$ cat src/rtl/uart_tx_frame.sv
// ============================================================================
// Module      : uart_tx_frame
// Description : UART transmitter. Serialises one word per handshake, LSB
//               first, as start / data / optional parity / stop, with each
//               bit held for `prescale` clk cycles. Define UART_TX_STOP2_EN
//               to add the stop2 input (two stop bits when set).
// Revision    : 1.0 - initial release
// ============================================================================
`default_nettype none

module uart_tx_frame #(
  parameter int DATA_WIDTH     = 8,
  parameter int PRESCALE_WIDTH = 6
) (
  input  logic                      clk,
  input  logic                      rst,
  input  logic [DATA_WIDTH-1:0]     p_data,
  input  logic                      data_valid,
  input  logic                      par_en,
  input  logic                      par_typ,
  input  logic [PRESCALE_WIDTH-1:0] prescale,
`ifdef UART_TX_STOP2_EN
  input  logic                      stop2,
`endif
  output logic                      tx_out,
  output logic                      busy
);

  localparam int c_bit_w = (DATA_WIDTH > 1) ? $clog2(DATA_WIDTH) : 1;
  localparam logic [c_bit_w-1:0]        c_last_bit = c_bit_w'(DATA_WIDTH - 1);
  localparam logic [c_bit_w-1:0]        c_bit_one  = c_bit_w'(1);
  localparam logic [PRESCALE_WIDTH-1:0] c_cnt_one  = PRESCALE_WIDTH'(1);

  typedef enum logic [2:0] {
    ST_IDLE   = 3'd0,
    ST_START  = 3'd1,
    ST_DATA   = 3'd2,
    ST_PARITY = 3'd3,
    ST_STOP   = 3'd4
  } state_t;

  state_t                    r_state;
  logic [PRESCALE_WIDTH-1:0] r_cnt;
  logic [PRESCALE_WIDTH-1:0] r_prescale;
  logic [c_bit_w-1:0]        r_bit_idx;
  logic [DATA_WIDTH-1:0]     r_data;
  logic                      r_par_en;
  logic                      r_par_bit;
`ifdef UART_TX_STOP2_EN
  logic                      r_stop2;
  logic                      r_stop_second;
`endif

  logic w_bit_end;

  // The edge counter runs 1..P, so a bit closes on the edge where it hits P.
  assign w_bit_end = (r_cnt == r_prescale);

  always_ff @(posedge clk or negedge rst) begin
    if (!rst) begin
      r_state       <= ST_IDLE;
      tx_out        <= 1'b1;
      busy          <= 1'b0;
      r_cnt         <= '0;
      r_prescale    <= '0;
      r_bit_idx     <= '0;
      r_data        <= '0;
      r_par_en      <= 1'b0;
      r_par_bit     <= 1'b0;
`ifdef UART_TX_STOP2_EN
      r_stop2       <= 1'b0;
      r_stop_second <= 1'b0;
`endif
    end else begin
      case (r_state)
        ST_IDLE: begin
          if (data_valid && (prescale != '0)) begin
            r_data     <= p_data;
            r_par_en   <= par_en;
            r_par_bit  <= (^p_data) ^ par_typ;
            r_prescale <= prescale;
`ifdef UART_TX_STOP2_EN
            r_stop2       <= stop2;
            r_stop_second <= 1'b0;
`endif
            r_cnt      <= c_cnt_one;
            r_bit_idx  <= '0;
            tx_out     <= 1'b0;
            busy       <= 1'b1;
            r_state    <= ST_START;
          end
        end

        ST_START: begin
          if (w_bit_end) begin
            r_cnt   <= c_cnt_one;
            tx_out  <= r_data[0];
            r_state <= ST_DATA;
          end else begin
            r_cnt <= r_cnt + c_cnt_one;
          end
        end

        ST_DATA: begin
          if (w_bit_end) begin
            r_cnt <= c_cnt_one;
            if (r_bit_idx == c_last_bit) begin
              if (r_par_en) begin
                tx_out  <= r_par_bit;
                r_state <= ST_PARITY;
              end else begin
                tx_out  <= 1'b1;
                r_state <= ST_STOP;
              end
            end else begin
              // Shift so the next bit to send is always at r_data[0].
              r_bit_idx <= r_bit_idx + c_bit_one;
              r_data    <= r_data >> 1;
              tx_out    <= r_data[1];
            end
          end else begin
            r_cnt <= r_cnt + c_cnt_one;
          end
        end

        ST_PARITY: begin
          if (w_bit_end) begin
            r_cnt   <= c_cnt_one;
            tx_out  <= 1'b1;
            r_state <= ST_STOP;
          end else begin
            r_cnt <= r_cnt + c_cnt_one;
          end
        end

        ST_STOP: begin
          if (w_bit_end) begin
`ifdef UART_TX_STOP2_EN
            if (r_stop2 && !r_stop_second) begin
              r_stop_second <= 1'b1;
              r_cnt         <= c_cnt_one;
            end else begin
              r_cnt   <= '0;
              busy    <= 1'b0;
              r_state <= ST_IDLE;
            end
`else
            r_cnt   <= '0;
            busy    <= 1'b0;
            r_state <= ST_IDLE;
`endif
          end else begin
            r_cnt <= r_cnt + c_cnt_one;
          end
        end

        default: begin
          tx_out  <= 1'b1;
          busy    <= 1'b0;
          r_cnt   <= '0;
          r_state <= ST_IDLE;
        end
      endcase
    end
  end

endmodule

`default_nettype wire

$ cat config.mk
export PLATFORM = asap7
export DESIGN_NAME = uart_tx_frame
export DESIGN_NICKNAME = d
export VERILOG_FILES = /design/src/rtl/uart_tx_frame.sv
export SDC_FILE = /design/constraint.sdc
export NUM_CORES = 1
export LEC_CHECK = 0
export ABC_AREA = 0
export BUFFER_PORTS_ARGS = -buffer_cell BUFx4_ASAP7_75t_R
export CORE_MARGIN = 1.5
export CORE_UTILIZATION = 60
export CORNER = TC
export DETAILED_ROUTE_END_ITERATION = 12
export PLACE_DENSITY = 0.82
export SETUP_SLACK_MARGIN = 15.0
export SYNTH_ARGS = -nofsm -noshare
export SYNTH_HDL_FRONTEND = slang
export SYNTH_SLANG_ARGS = --single-unit
$ cat constraint.sdc
# times in ps, capacitances in fF
create_clock -name clk -period 540 [get_ports clk]
set_input_delay 81 -clock clk [delete_from_list [all_inputs] [get_ports clk]]
set_output_delay 81 -clock clk [all_outputs]
set_load 5 [all_outputs]
After elaboration in Yosys (flattened, before gate mapping)
Cells that the tools add are included.

Register bits after elaboration: 30. Output and inout port bits: 2. Bits of input ports: 19.

Reduce and logical (&&, ||, !) cells: 11. Bitwise operators: 3. Muxes and demuxes: 30. Add/sub/neg operators: 2. Eq/ne operators: 13.

Operator list (number): 3-bit 2-to-1 mux (10); 8-bit 2-to-1 mux (3); 6-bit 2-to-1 mux (3); 6-bit case mux with 3 select lines (1); 8-bit case mux with 2 select lines (1); 3-bit case mux with 5 select lines (1); 2-bit != test (second input constant) (7); 1-bit 2-to-1 mux (8); 8-bit parity (1); 6-bit by 1-bit adder with 6-bit output (second input constant) (1); 3-bit by 2-bit equality test with 1-bit output (second input constant) (2); 3-bit equality test (second input constant) (2); 6-bit equality test (1); 3-bit case mux with 2 select lines (1); 6-bit AND reduction (1); 6-bit nonzero test (1); 1-bit case mux with 5 select lines (1); 5-bit AND reduction (1); 4-bit AND reduction (1); 3-bit by 1-bit adder with 3-bit output (second input constant) (1); 3-bit by 1-bit equality test with 1-bit output (second input constant) (1); 3-bit zero test (1); 1-bit case mux with 3 select lines (1); 3-bit AND reduction (1); 6 further kinds (7).

Logic depth before layout (Yosys ltp)
Gate-level depths: netlist (run 1).

Depth in word-level cells: 4. Depth in mapped cells: 8. Depth with buffers taken out: 5.

Worst setup path before layout (run 1)
Ideal clock, no wire load.

Path kind: flip-flop to flip-flop. From: register r_cnt[5]. To: register r_data[2]. Setup slack: 242.2 ps. Library setup time: 28.5 ps. Cell stages (with the launch flop): 9. Data arrival time: 269.3 ps. Period minus slack after synthesis: 297.8 ps. Cells stage by stage: DFFASRHQNx1 -> XOR2x1 -> AO221x1 -> BUFx6f -> OR3x1 -> BUFx6f -> AO21x1 -> BUFx6f -> AOI22x1.

Longest elaborated chain between the ends: 3.

RTL lines: start: declaration (RTL line 43) `logic [PRESCALE_WIDTH-1:0] r_cnt;`; start signal: assignment (RTL line 86) `r_cnt <= c_cnt_one;`; start signal: assignment (RTL line 96) `r_cnt <= c_cnt_one;`; start signal: assignment (RTL line 100) `r_cnt <= r_cnt + c_cnt_one;`; 6-bit equality test (RTL line 57) `assign w_bit_end = (r_cnt == r_prescale);`; 2-bit != test (no line); 4-bit AND reduction (no line); end signal: assignment (RTL line 78) `r_data <= p_data;`; end signal: assignment (RTL line 118) `r_data <= r_data >> 1;`; end: declaration (RTL line 46) `logic [DATA_WIDTH-1:0] r_data;`.

No other way between the ends. A chain may end at the register's enable or synchronous reset.

Worst setup path after layout (run 1)
From: register r_state[2]. To: register r_data[7].

Longest elaborated chain between the ends: 3. Elaborated cells between the ends (all ways): 8. Classes of those cells: eq/ne (4); mux (1); reduce/logical (3).

RTL lines: start: declaration (RTL line 42) `state_t r_state;`; start signal: assignment (RTL line 61) `r_state <= ST_IDLE;`; start signal: assignment (RTL line 90) `r_state <= ST_START;`; start signal: assignment (RTL line 98) `r_state <= ST_DATA;`; 3-bit by 2-bit equality test with 1-bit output or 3-bit zero test (tied branches) (RTL line 75) `case (r_state)`; 2-bit != test (no line) or 2-bit nonzero test (tied branches); 4-bit AND reduction (no line).

Several ways; a longest one is shown, not always the timed one.

==> flow_summary_export.csv, run 1 <==
group,metric,value,unit
outcome,status,"completed",
logic_synthesis,synthSimpleGateAreaFrac,16.0,%
layout,layout-drive-gt1-share,27.4,%
setup_path,crit_path_end_kind,"flop",
placed_design,io_buffers,20,
die,die_area,95.4,um2
layout,finalInstanceArea,31.7,um2
sta,maxSlewViolCount,0,
drt,drc,0,
logic_synthesis,synth_top_area_share,41.4,%
die,io_pins,21,
clock_tree,postCtsSetupBuffers,0,
layout,diodes,0,
logic_synthesis,yosysUniqueCellTypes,34,
global_routing,grt_use_m4,2.56,%
logic_synthesis,synth_seq_cells,30,
global_routing,grt_max_degree,31,
layout,area_growth,15.5,%
logic_synthesis,avgSynthCellArea,0.148,um2
global_routing,grt_pass1_wl,793,um
drt,dr.pass1.iters,3,
sta,finalSetupViolations,0,
layout,final_cell_count_no_fill,278,
drt,num_vias,1829,
setup_path,r2r_start,"r_state[2]$_DFFE_PN0P_",
die,start_util,62.8,%
die,die_w,9.77,um
die,core_area,43.7,um2
logic_synthesis,synth_comb_area_leader,"compound AO/OA/AOI/OAI gates",
drt,routed_wl,473,um
clock_tree,ctsRootBufferMaster,"BUFx2",
die,die-height,9.77,um
sta,fin_crit_sh,65.1,%
logic_synthesis,synth_largest_area_cell,"DFFASRHQNx1",
clock_tree,cts_resized,0,
sta,finalHoldViolations,0,
placed_design,hpwl,375,um
global_routing,gr-usage-all-layers,6.36,%
logic_synthesis,synth_xor_area_share,8.23,%
power_and_ir_drop,p_leak,26.3,nW
flow_run,maxCapViolCount,0,
layout,post-route-util,72.5,%
global_routing,grt_use_m3,12.6,%
clock_tree,ctsHoldBuffers,0,
setup_path,critPathLaunchType,"flop",
logic_synthesis,ys_warn_count,1,
clock_tree,clk_latency,51,ps
clock_tree,cts_buffer_depth,2,
setup_path,startpoint,"r_state[2]$_DFFE_PN0P_",
sta,fin_skew,5.82,ps
logic_synthesis,synthCells,185,
sta,fin_setup_tns,0,ps
sta,worst_pin_slew,123,ps
clock_tree,cts_tree,"built",
placed_design,placed_cell_area,30.9,um2
worst_hold_path,hp-class,"in2async",
power_and_ir_drop,power.density,3350,mW/mm2
layout,nets,248,
global_routing,grt_pass1_vias,1728,
drt,drtAntennaViolNets,0,
logic_synthesis,ys_seq_area_share,41.4,%
clock_tree,clk_pin_slew,31,ps
global_routing,grt_use_m2,13.7,%
drt,avgRoutedWirePerCell,1.70,um
power_and_ir_drop,peakVddDrop,1.05,mV
logic_synthesis,synth_compound_gate_area_share,26.1,%
drt,via_per_inst,6.58,
logic_synthesis,netlist_area,27.5,um2
sta,timing.fmax,2850,MHz
drt,drtIter0Drc,36,
global_routing,grt_busiest_layer,"M2",
placed_design,gp_congestion,0.510,
logic_synthesis,synth.area.top_cells,"DFFASRHQNx1 41%, XNOR2x2 5.8%, AO21x1 5.7%, OAI22x1 4.2%, AOI22x1 3.7%",
placed_design,dp.cells,270,
setup_path,crit_required,571,ps
die,rows,24,
sta,min_period,351,ps
clock_tree,numCtsBuffers,5,
logic_synthesis,synthAdderAreaFrac,0,%
layout,fillers,214,
sta,rsz0062_at_grt,"no",
sta,slew_headroom,61.6,%
clock_tree,clock-sinks,30,
setup_path,worst-setup-path-type,"reg2reg",
setup_path,r2r_setup_slack,189,ps
clock_tree,cts_max_level,2,
setup_path,worstPathArrival,382,ps
setup_path,crit_path_max_fanout,15,
global_routing,overflow,0,
==> where the power goes <==
part / switching (mW) / internal, mW
clock: 0.0220 / 0.0251
sequential: 0 / 0.0462
combinational: 0.00568 / 0.00725
total: 0.0277 / 0.0785
==> cell type report <==
type                    count  area (um2)  share of cell area, %
clock buffers               8       0.816                   2.57
inverters                  22       0.962                   3.03
tie cells                  30        1.31                   4.14
multi-input cells         120        13.8                   43.6
repair buffers             20        2.04                   6.43
flip-flops and latches     30        11.4                   35.8
well taps                  48        1.40                   4.41
==> metal layers <==
| metal | routed length, um | part of all wire [%] |
|---|---|---|
| M6 | 0 | 0 |
| M4 | 46 | 9.7 |
| M5 | 16 | 3.4 |
| M3 | 242 | 51 |
| M7 | 0 | 0 |
| M2 | 168 | 36 |
==> cells by family (layout without fill, tap and decap cells) <==
logic type | count (synthesis) | in the layout
buf+inv | 34 | 50
simple gates | 48 | 48
other cells | 1 | 30
flops | 30 | 30
xor+xnor | 14 | 14
compound gates | 58 | 58
==> cell usage in the layout, fill, tap and decap left out, drive strengths merged, types with 5 or more instances in the layout <==
| master | netlist | final |
|---|---|---|
| DFFASRHQN | 30 | 30 |
| TIEHI | 1 | 30 |
| BUF | 12 | 28 |
| INV | 22 | 22 |
| AO21 | 18 | 18 |
| XNOR2 | 10 | 10 |
| NOR2 | 9 | 9 |
| OAI21 | 8 | 8 |
| OAI22 | 8 | 8 |
| AND3 | 7 | 7 |
| AND2 | 7 | 7 |
| NAND2 | 7 | 7 |
| AOI22 | 7 | 7 |
| OR3 | 6 | 6 |
| OA211 | 5 | 5 |
==> synth_stat cells (all sizes together) <==
| cell | count |
|---|---|
| DFFASRHQN | 30 |
| INV | 22 |
| AO21 | 18 |
| BUF | 12 |
| XNOR2 | 10 |
| NOR2 | 9 |
| OAI21 | 8 |
| OAI22 | 8 |
| AND2 | 7 |
| AND3 | 7 |
| AOI22 | 7 |
| NAND2 | 7 |
| OR3 | 6 |
| OA211 | 5 |
| OR2 | 4 |
| OR4 | 4 |
| XOR2 | 4 |
| AO221 | 3 |
| AO32 | 3 |
| AND4 | 2 |
| AO211 | 1 |
| AOI211 | 1 |
| AOI21 | 1 |
| NOR3 | 1 |
| OA21 | 1 |
| OA221 | 1 |
| OA31 | 1 |
| OR5 | 1 |
| TIEHI | 1 |
==> flip-flops by register name (all words and copies together), names as in the netlist <==
register and count:
r_data 8, r_prescale 6, busy 1, r_bit_idx 3, r_par_bit 1, r_state 3, r_cnt 6, r_par_en 1
tx_out 1
==> through the flow <==
step	total power, mW	setup slack, ps	hold WS [ps]
CTS	0.106	193	38.1
global placement	0.0606	190	57.0
detailed placement	0.0607	183	57.4
floorplan	0.0549	242	54.3
global route	0.110	181	33.3
finish	0.106	189	35.7
==> worst max-delay path, stage by stage, from the launching register on <==
cell	delay (ps)
DFFASRHQNx1	96
AND3x1	41
OA211x2	65
NOR2x1	21
AO21x1	60
AO32x1	44
==> path summary, 6_finish.rpt <==
| path | depth (start not counted) | to |
|---|---|---|
| max | 5 | r_data[7]$_DFFE_PN0P_ |
| max reg2reg | 5 | r_data[7]$_DFFE_PN0P_ |
| max in group asynchronous | 1 | tx_out$_DFFE_PN1P_ |
| min in group clk | 1 | busy$_DFFE_PN0P_ |
| min | 1 | r_data[2]$_DFFE_PN0P_ |
| min reg2reg | 1 | busy$_DFFE_PN0P_ |
(Power assumes the default switching activity.)
==> run 2, diff against run 1 <==
--- a/config.mk
+++ b/config.mk
@@ -8,10 +8,10 @@
 export ABC_AREA = 0
 export BUFFER_PORTS_ARGS = -buffer_cell BUFx4_ASAP7_75t_R
 export CORE_MARGIN = 1.5
-export CORE_UTILIZATION = 60
+export CORE_UTILIZATION = 53
 export CORNER = TC
 export DETAILED_ROUTE_END_ITERATION = 12
-export PLACE_DENSITY = 0.82
+export PLACE_DENSITY = 0.77
 export SETUP_SLACK_MARGIN = 15.0
 export SYNTH_ARGS = -nofsm -noshare
 export SYNTH_HDL_FRONTEND = slang
==> constraint.sdc (replaced) <==
# times in ps, capacitances in fF
create_clock -name clk -period 320 [get_ports clk]
set_input_delay 48 -clock clk [delete_from_list [all_inputs] [get_ports clk]]
set_output_delay 48 -clock clk [all_outputs]
set_load 5 [all_outputs]
==> flow_summary_export.csv, run 2 (synthesized netlist as in run 1, its figures left out) <==
group,metric,value,unit
outcome,status,"completed",
power_and_ir_drop,p_leak,28.3,nW
global_routing,gr-usage-all-layers,5.94,%
die,die_w,10.2,um
setup_path,r2r_setup_slack,29,ps
power_and_ir_drop,swShare,26.1,%
die,core_area,50.4,um2
global_routing,grt_pass1_wl,775,um
die,io_pins,21,
drt,avgRoutedWirePerCell,1.63,um
sta,fin_crit_sh,90.8,%
drt,num_vias,1922,
clock_tree,cts_tree,"built",
sta,slew_headroom,74.3,%
setup_path,r2r_start,"r_cnt[5]$_DFFE_PN0P_",
sta,finalSetupViolations,0,
drt,drtAntennaViolNets,0,
die,rows,26,
sta,worst_pin_slew,82.3,ps
clock_tree,cts_buffer_depth,2,
placed_design,dp.cells,283,
layout,nets,257,
sta,maxSlewViolCount,0,
power_and_ir_drop,power_frac_comb,12.2,%
layout,final_cell_count_no_fill,291,
layout,fillers,266,
sta,min_period,291,ps
setup_path,r2r_end,"r_data[7]$_DFFE_PN0P_",
sta,rsz0062_at_grt,"no",
placed_design,gp_congestion,0.526,
power_and_ir_drop,p_clk_share,44.3,%
die,die-height,10.2,um
power_and_ir_drop,power.density,5500,mW/mm2
global_routing,grt_pass1_vias,1661,
die,start_util,54.5,%
layout,final_cell_mix,"30 x DFFASRHQNx1, 30 x TIEHIx1, 22 x INVx1",
placed_design,hpwl,374,um
power_and_ir_drop,cellInternalPower,0.133,mW
sta,hold_ws,4.70,ps
setup_path,worst-setup-path-type,"reg2reg",
flow_run,maxCapViolCount,0,
drt,via_per_inst,6.60,
global_routing,overflow,0,
clock_tree,cts_max_level,2,
worst_hold_path,hp-class,"in2async",
setup_path,crit_path_max_fanout,9,
setup_path,ff2ff_path_depth,5,
clock_tree,ctsRootBufferMaster,"BUFx2",
sta,fin_skew,4.21,ps
placed_design,io_buffers,20,
layout,diodes,0,
clock_tree,clk_latency,50,ps
drt,dr.pass1.iters,2,
layout,reg.largest.list,"r_data (8), r_cnt (6), r_prescale (6)",
layout,finalInstanceArea,32.6,um2
sta,fin_setup_tns,0,ps
clock_tree,numCtsBuffers,5,
layout,max_flop_register,"r_data",
layout,area_growth,18.8,%
placed_design,placed_cell_area,31.8,um2
layout,layout-drive-gt1-share,30.5,%
layout,largest_register_ffs,8,
setup_path,worstPathArrival,337,ps
drt,drc,0,
clock_tree,clock-sinks,30,
power_and_ir_drop,peakVddDrop,1.46,mV
power_and_ir_drop,power_frac_seq,43.5,%
drt,routed_wl,474,um
setup_path,crit_required,366,ps
drt,drtIter0Drc,32,
die,die_area,104,um2
setup_path,critPathLaunchType,"flop",
setup_path,crit_path_end_kind,"flop",
power_and_ir_drop,power.total,0.179,mW
power_and_ir_drop,power_switching,0.0469,mW
clock_tree,ctsHoldBuffers,0,
clock_tree,clk_pin_slew,29,ps
global_routing,grt_max_degree,31,
sta,finalHoldViolations,0,
sta,timing.fmax,3440,MHz
[run 2: cell count changes in the layout (fill, tap and decap cells not counted)]
cell	delta
AO21x1	-1
AO21x2	+1
BUFx3	+9
[run 2: final cells by class]
cell class	instances	area, um2	share of cell area (%)
flip-flops and latches	30	11.4	34.8
tie cells	30	1.31	4.02
inverters	22	0.962	2.95
clock buffers	8	0.816	2.50
multi-input cells	120	13.8	42.4
well taps	52	1.52	4.64
repair buffers	29	2.83	8.66
[run 2: worst max path at each step]
stage                                 end            startpoint  cells past startpoint
floorplan           r_data[2]$_DFFE_PN0P_  r_cnt[5]$_DFFE_PN0P_                      8
global placement    r_data[7]$_DFFE_PN0P_  r_cnt[5]$_DFFE_PN0P_                      5
detailed placement  r_data[7]$_DFFE_PN0P_  r_cnt[5]$_DFFE_PN0P_                      5
CTS                 r_data[7]$_DFFE_PN0P_  r_cnt[5]$_DFFE_PN0P_                      5
global route        r_data[7]$_DFFE_PN0P_  r_cnt[5]$_DFFE_PN0P_                      5
finish              r_data[7]$_DFFE_PN0P_  r_cnt[5]$_DFFE_PN0P_                      5
[run 2: what timing repair did]
item                                    CTS  global route
gates resized for setup                   1             0
setup buffers                             0             0
endpoints found under the setup margin    1             0
[run 2: stage by stage]
stage	setup slack, ps	utilization (%)
floorplan	22.2	-
global placement	16.0	63.1
detailed placement	13.8	63.1
CTS	31.8	64.7
global route	25.5	64.7
finish	29.4	64.7
[run 2: power by group through the flow]
stage                     Clock [mW]  Sequential, mW  Combinational, mW
after floorplan                    0          0.0807             0.0118
after global placement             0          0.0807             0.0217
after detailed placement           0          0.0807             0.0218
after CTS                     0.0798          0.0780             0.0219
after global routing          0.0827          0.0779             0.0229
final                         0.0795          0.0780             0.0219
[run 2: metal layers]
| layer | wire length [um] | track usage (%) | part of all wire (%) |
|---|---|---|---|
| M6 | 0 | 0 | 0 |
| M5 | 14 | 1.79 | 3.0 |
| M7 | 0 | 0 | 0 |
| M4 | 53 | 2.64 | 11 |
| M2 | 184 | 13.6 | 39 |
| M3 | 222 | 11.1 | 47 |
[run 2: worst max-delay path, stage by stage (launching register included)]
cell and delay [ps]:
DFFASRHQNx1 78, XOR2x1 33, AO221x1 49, OR3x1 38, AO21x2 46, AO32x1 40
==> run 3, diff against run 2 <==
--- a/config.mk
+++ b/config.mk
@@ -7,11 +7,12 @@
 export LEC_CHECK = 0
 export ABC_AREA = 0
 export BUFFER_PORTS_ARGS = -buffer_cell BUFx4_ASAP7_75t_R
+export CORE_ASPECT_RATIO = 1.4
 export CORE_MARGIN = 1.5
-export CORE_UTILIZATION = 53
+export CORE_UTILIZATION = 40
 export CORNER = TC
 export DETAILED_ROUTE_END_ITERATION = 12
-export PLACE_DENSITY = 0.77
+export PLACE_DENSITY = 0.62
 export SETUP_SLACK_MARGIN = 15.0
 export SYNTH_ARGS = -nofsm -noshare
 export SYNTH_HDL_FRONTEND = slang
==> flow_summary_export.csv, run 3 (synthesized netlist as in run 1, its figures left out) <==
group,metric,value,unit
setup_path,crit_required,351,ps
die,io_pins,21,
global_routing,overflow,0,
layout,diodes,0,
drt,avgRoutedWirePerCell,1.61,um
power_and_ir_drop,power.density,5460,mW/mm2
drt,num_vias,1890,
setup_path,crit_path_max_fanout,14,
sta,finalHoldViolations,0,
setup_path,worst-setup-path-type,"reg2reg",
die,die_w,10.0,um
die,rows,35,
global_routing,grt_pass1_wl,830,um
power_and_ir_drop,p_leak,28.5,nW
sta,maxSlewViolCount,0,
setup_path,crit_path_end_kind,"flop",
clock_tree,numCtsBuffers,5,
drt,drc,0,
sta,fin_ws,25.7,ps
placed_design,gp_congestion,0.503,
placed_design,pre_cts_slack,22.7,ps
drt,wl_m3,247,um
outcome,status,"completed",
placed_design,io_buffers,20,
layout,layout-drive-gt1-share,30.8,%
die,start_util,41.7,%
setup_path,path_delay_family,"flip-flops",
global_routing,gr-usage-all-layers,5.04,%
layout,max_flop_register,"r_data",
drt,drtAntennaViolNets,0,
sta,slew_headroom,75.5,%
drt,routed_wl,498,um
setup_path,critPathLaunchType,"flop",
layout,final_cell_mix,"30 x DFFASRHQNx1, 30 x TIEHIx1, 22 x INVx1",
sta,timing.fmax,3400,MHz
flow_run,maxCapViolCount,0,
clock_tree,cts_buffer_depth,2,
clock_tree,ctsHoldBuffers,0,
clock_tree,clock-sinks,30,
sta,fin_skew,5.57,ps
clock_tree,cts_max_level,2,
clock_tree,cts_tree,"built",
global_routing,grt_max_degree,31,
layout,fillers,365,
layout,nets,258,
drt,drtIter0Drc,33,
setup_path,r2r_end,"r_data[1]$_DFFE_PN0P_",
global_routing,grt_use_m2,10.7,%
die,core_area,65.8,um2
sta,finalSetupViolations,0,
setup_path,crit_buf_inv,1,
power_and_ir_drop,power.total,0.182,mW
placed_design,placed_cell_area,32.3,um2
global_routing,grt_use_m4,1.72,%
drt,dr.pass1.iters,2,
die,die-height,12.8,um
setup_path,critPathMaxStageDelay,87,ps
layout,area_growth,21.1,%
worst_hold_path,hp-class,"in2async",
sta,worst_pin_slew,78.5,ps
sta,fin_crit_sh,92.0,%
setup_path,ff2ff_path_depth,5,
sta,fin_setup_tns,0,ps
clock_tree,clk_pin_slew,33,ps
clock_tree,ctsRootBufferMaster,"BUFx2",
global_routing,grt_pass1_vias,1806,
setup_path,worst_path_max_delay_cell,"DFFASRHQNx1",
sta,min_period,294,ps
global_routing,grt_busiest_layer,"M2",
drt,dr_wl_m4,35,um
global_routing,grt_use_m3,10.2,%
drt,via_per_inst,6.10,
power_and_ir_drop,peakVddDrop,1.78,mV
setup_path,crit_chain,"AND3x1, OA211x2, BUFx3, OR2x2, AOI22x1",
sta,rsz0062_at_grt,"no",
layout,largest_register_ffs,8,
die,die_area,128,um2
layout,finalInstanceArea,33.3,um2
setup_path,r2r_start,"r_state[1]$_DFFE_PN0P_",
setup_path,r2r_setup_slack,26,ps
setup_path,worstPathArrival,325,ps
clock_tree,clk_latency,52,ps
placed_design,hpwl,391,um
drt,m2Wirelength,196,um
layout,reg.largest.list,"r_data (8), r_cnt (6), r_prescale (6)",
run 3: layout make-up:
cell class                 count  area, um2  area share [%]
multi-input combinational    120       13.8            41.6
sequential                    30       11.4            34.2
timing repair buffer          30       2.92            8.76
tap                           70       2.04            6.13
tie                           30       1.31            3.94
inverter                      22      0.962            2.89
clock buffer                   7      0.744            2.23
clock inverter                 1     0.0875           0.263
run 3: what timing repair did:
| action | 4_1_cts | 5_1_grt |
|---|---|---|
| setup buffers | 0 | 1 |
| setup endpoints to repair | 0 | 7 |
| gates resized for setup | 0 | 1 |
run 3: worst max path at each step:
stage | endpoint | cells after the start | from | slack [ps]
after global routing | r_data[0]$_DFFE_PN0P_ | 6 | r_cnt[5]$_DFFE_PN0P_ | 15
after global placement | r_data[7]$_DFFE_PN0P_ | 5 | r_state[1]$_DFFE_PN0P_ | 25
after CTS | r_data[7]$_DFFE_PN0P_ | 5 | r_state[1]$_DFFE_PN0P_ | 19
final | r_data[1]$_DFFE_PN0P_ | 5 | r_state[1]$_DFFE_PN0P_ | 26
after floorplan | r_data[2]$_DFFE_PN0P_ | 8 | r_cnt[5]$_DFFE_PN0P_ | 22
after detailed placement | r_data[7]$_DFFE_PN0P_ | 5 | r_state[1]$_DFFE_PN0P_ | 23
run 3: layer usage:
layer | part of all wire [%] | vias up
M1 | - | 720
M2 | 39 | 1076
M3 | 50 | 78
M4 | 7.0 | 16
M5 | 3.8 | 0
M6 | 0 | 0
M7 | 0 | -
run 3: stage by stage:
stage | cells | hold WS (ps) | utilization [%]
finish | 310 | 2.31 | 50.5
global route | 310 | 1.04 | 50.5
floorplan | 214 | 21.3 | -
global placement | 301 | 56.8 | 49.1
CTS | 309 | 3.49 | 50.4
detailed placement | 301 | 57.3 | 49.1
run 3: where the power goes:
| group | switching, mW | leakage [nW] | internal (mW) |
|---|---|---|---|
| Sequential | 0 | 5.30 | 0.0779 |
| Combinational | 0.00952 | 22.2 | 0.0122 |
| Clock | 0.0411 | 0.989 | 0.0408 |
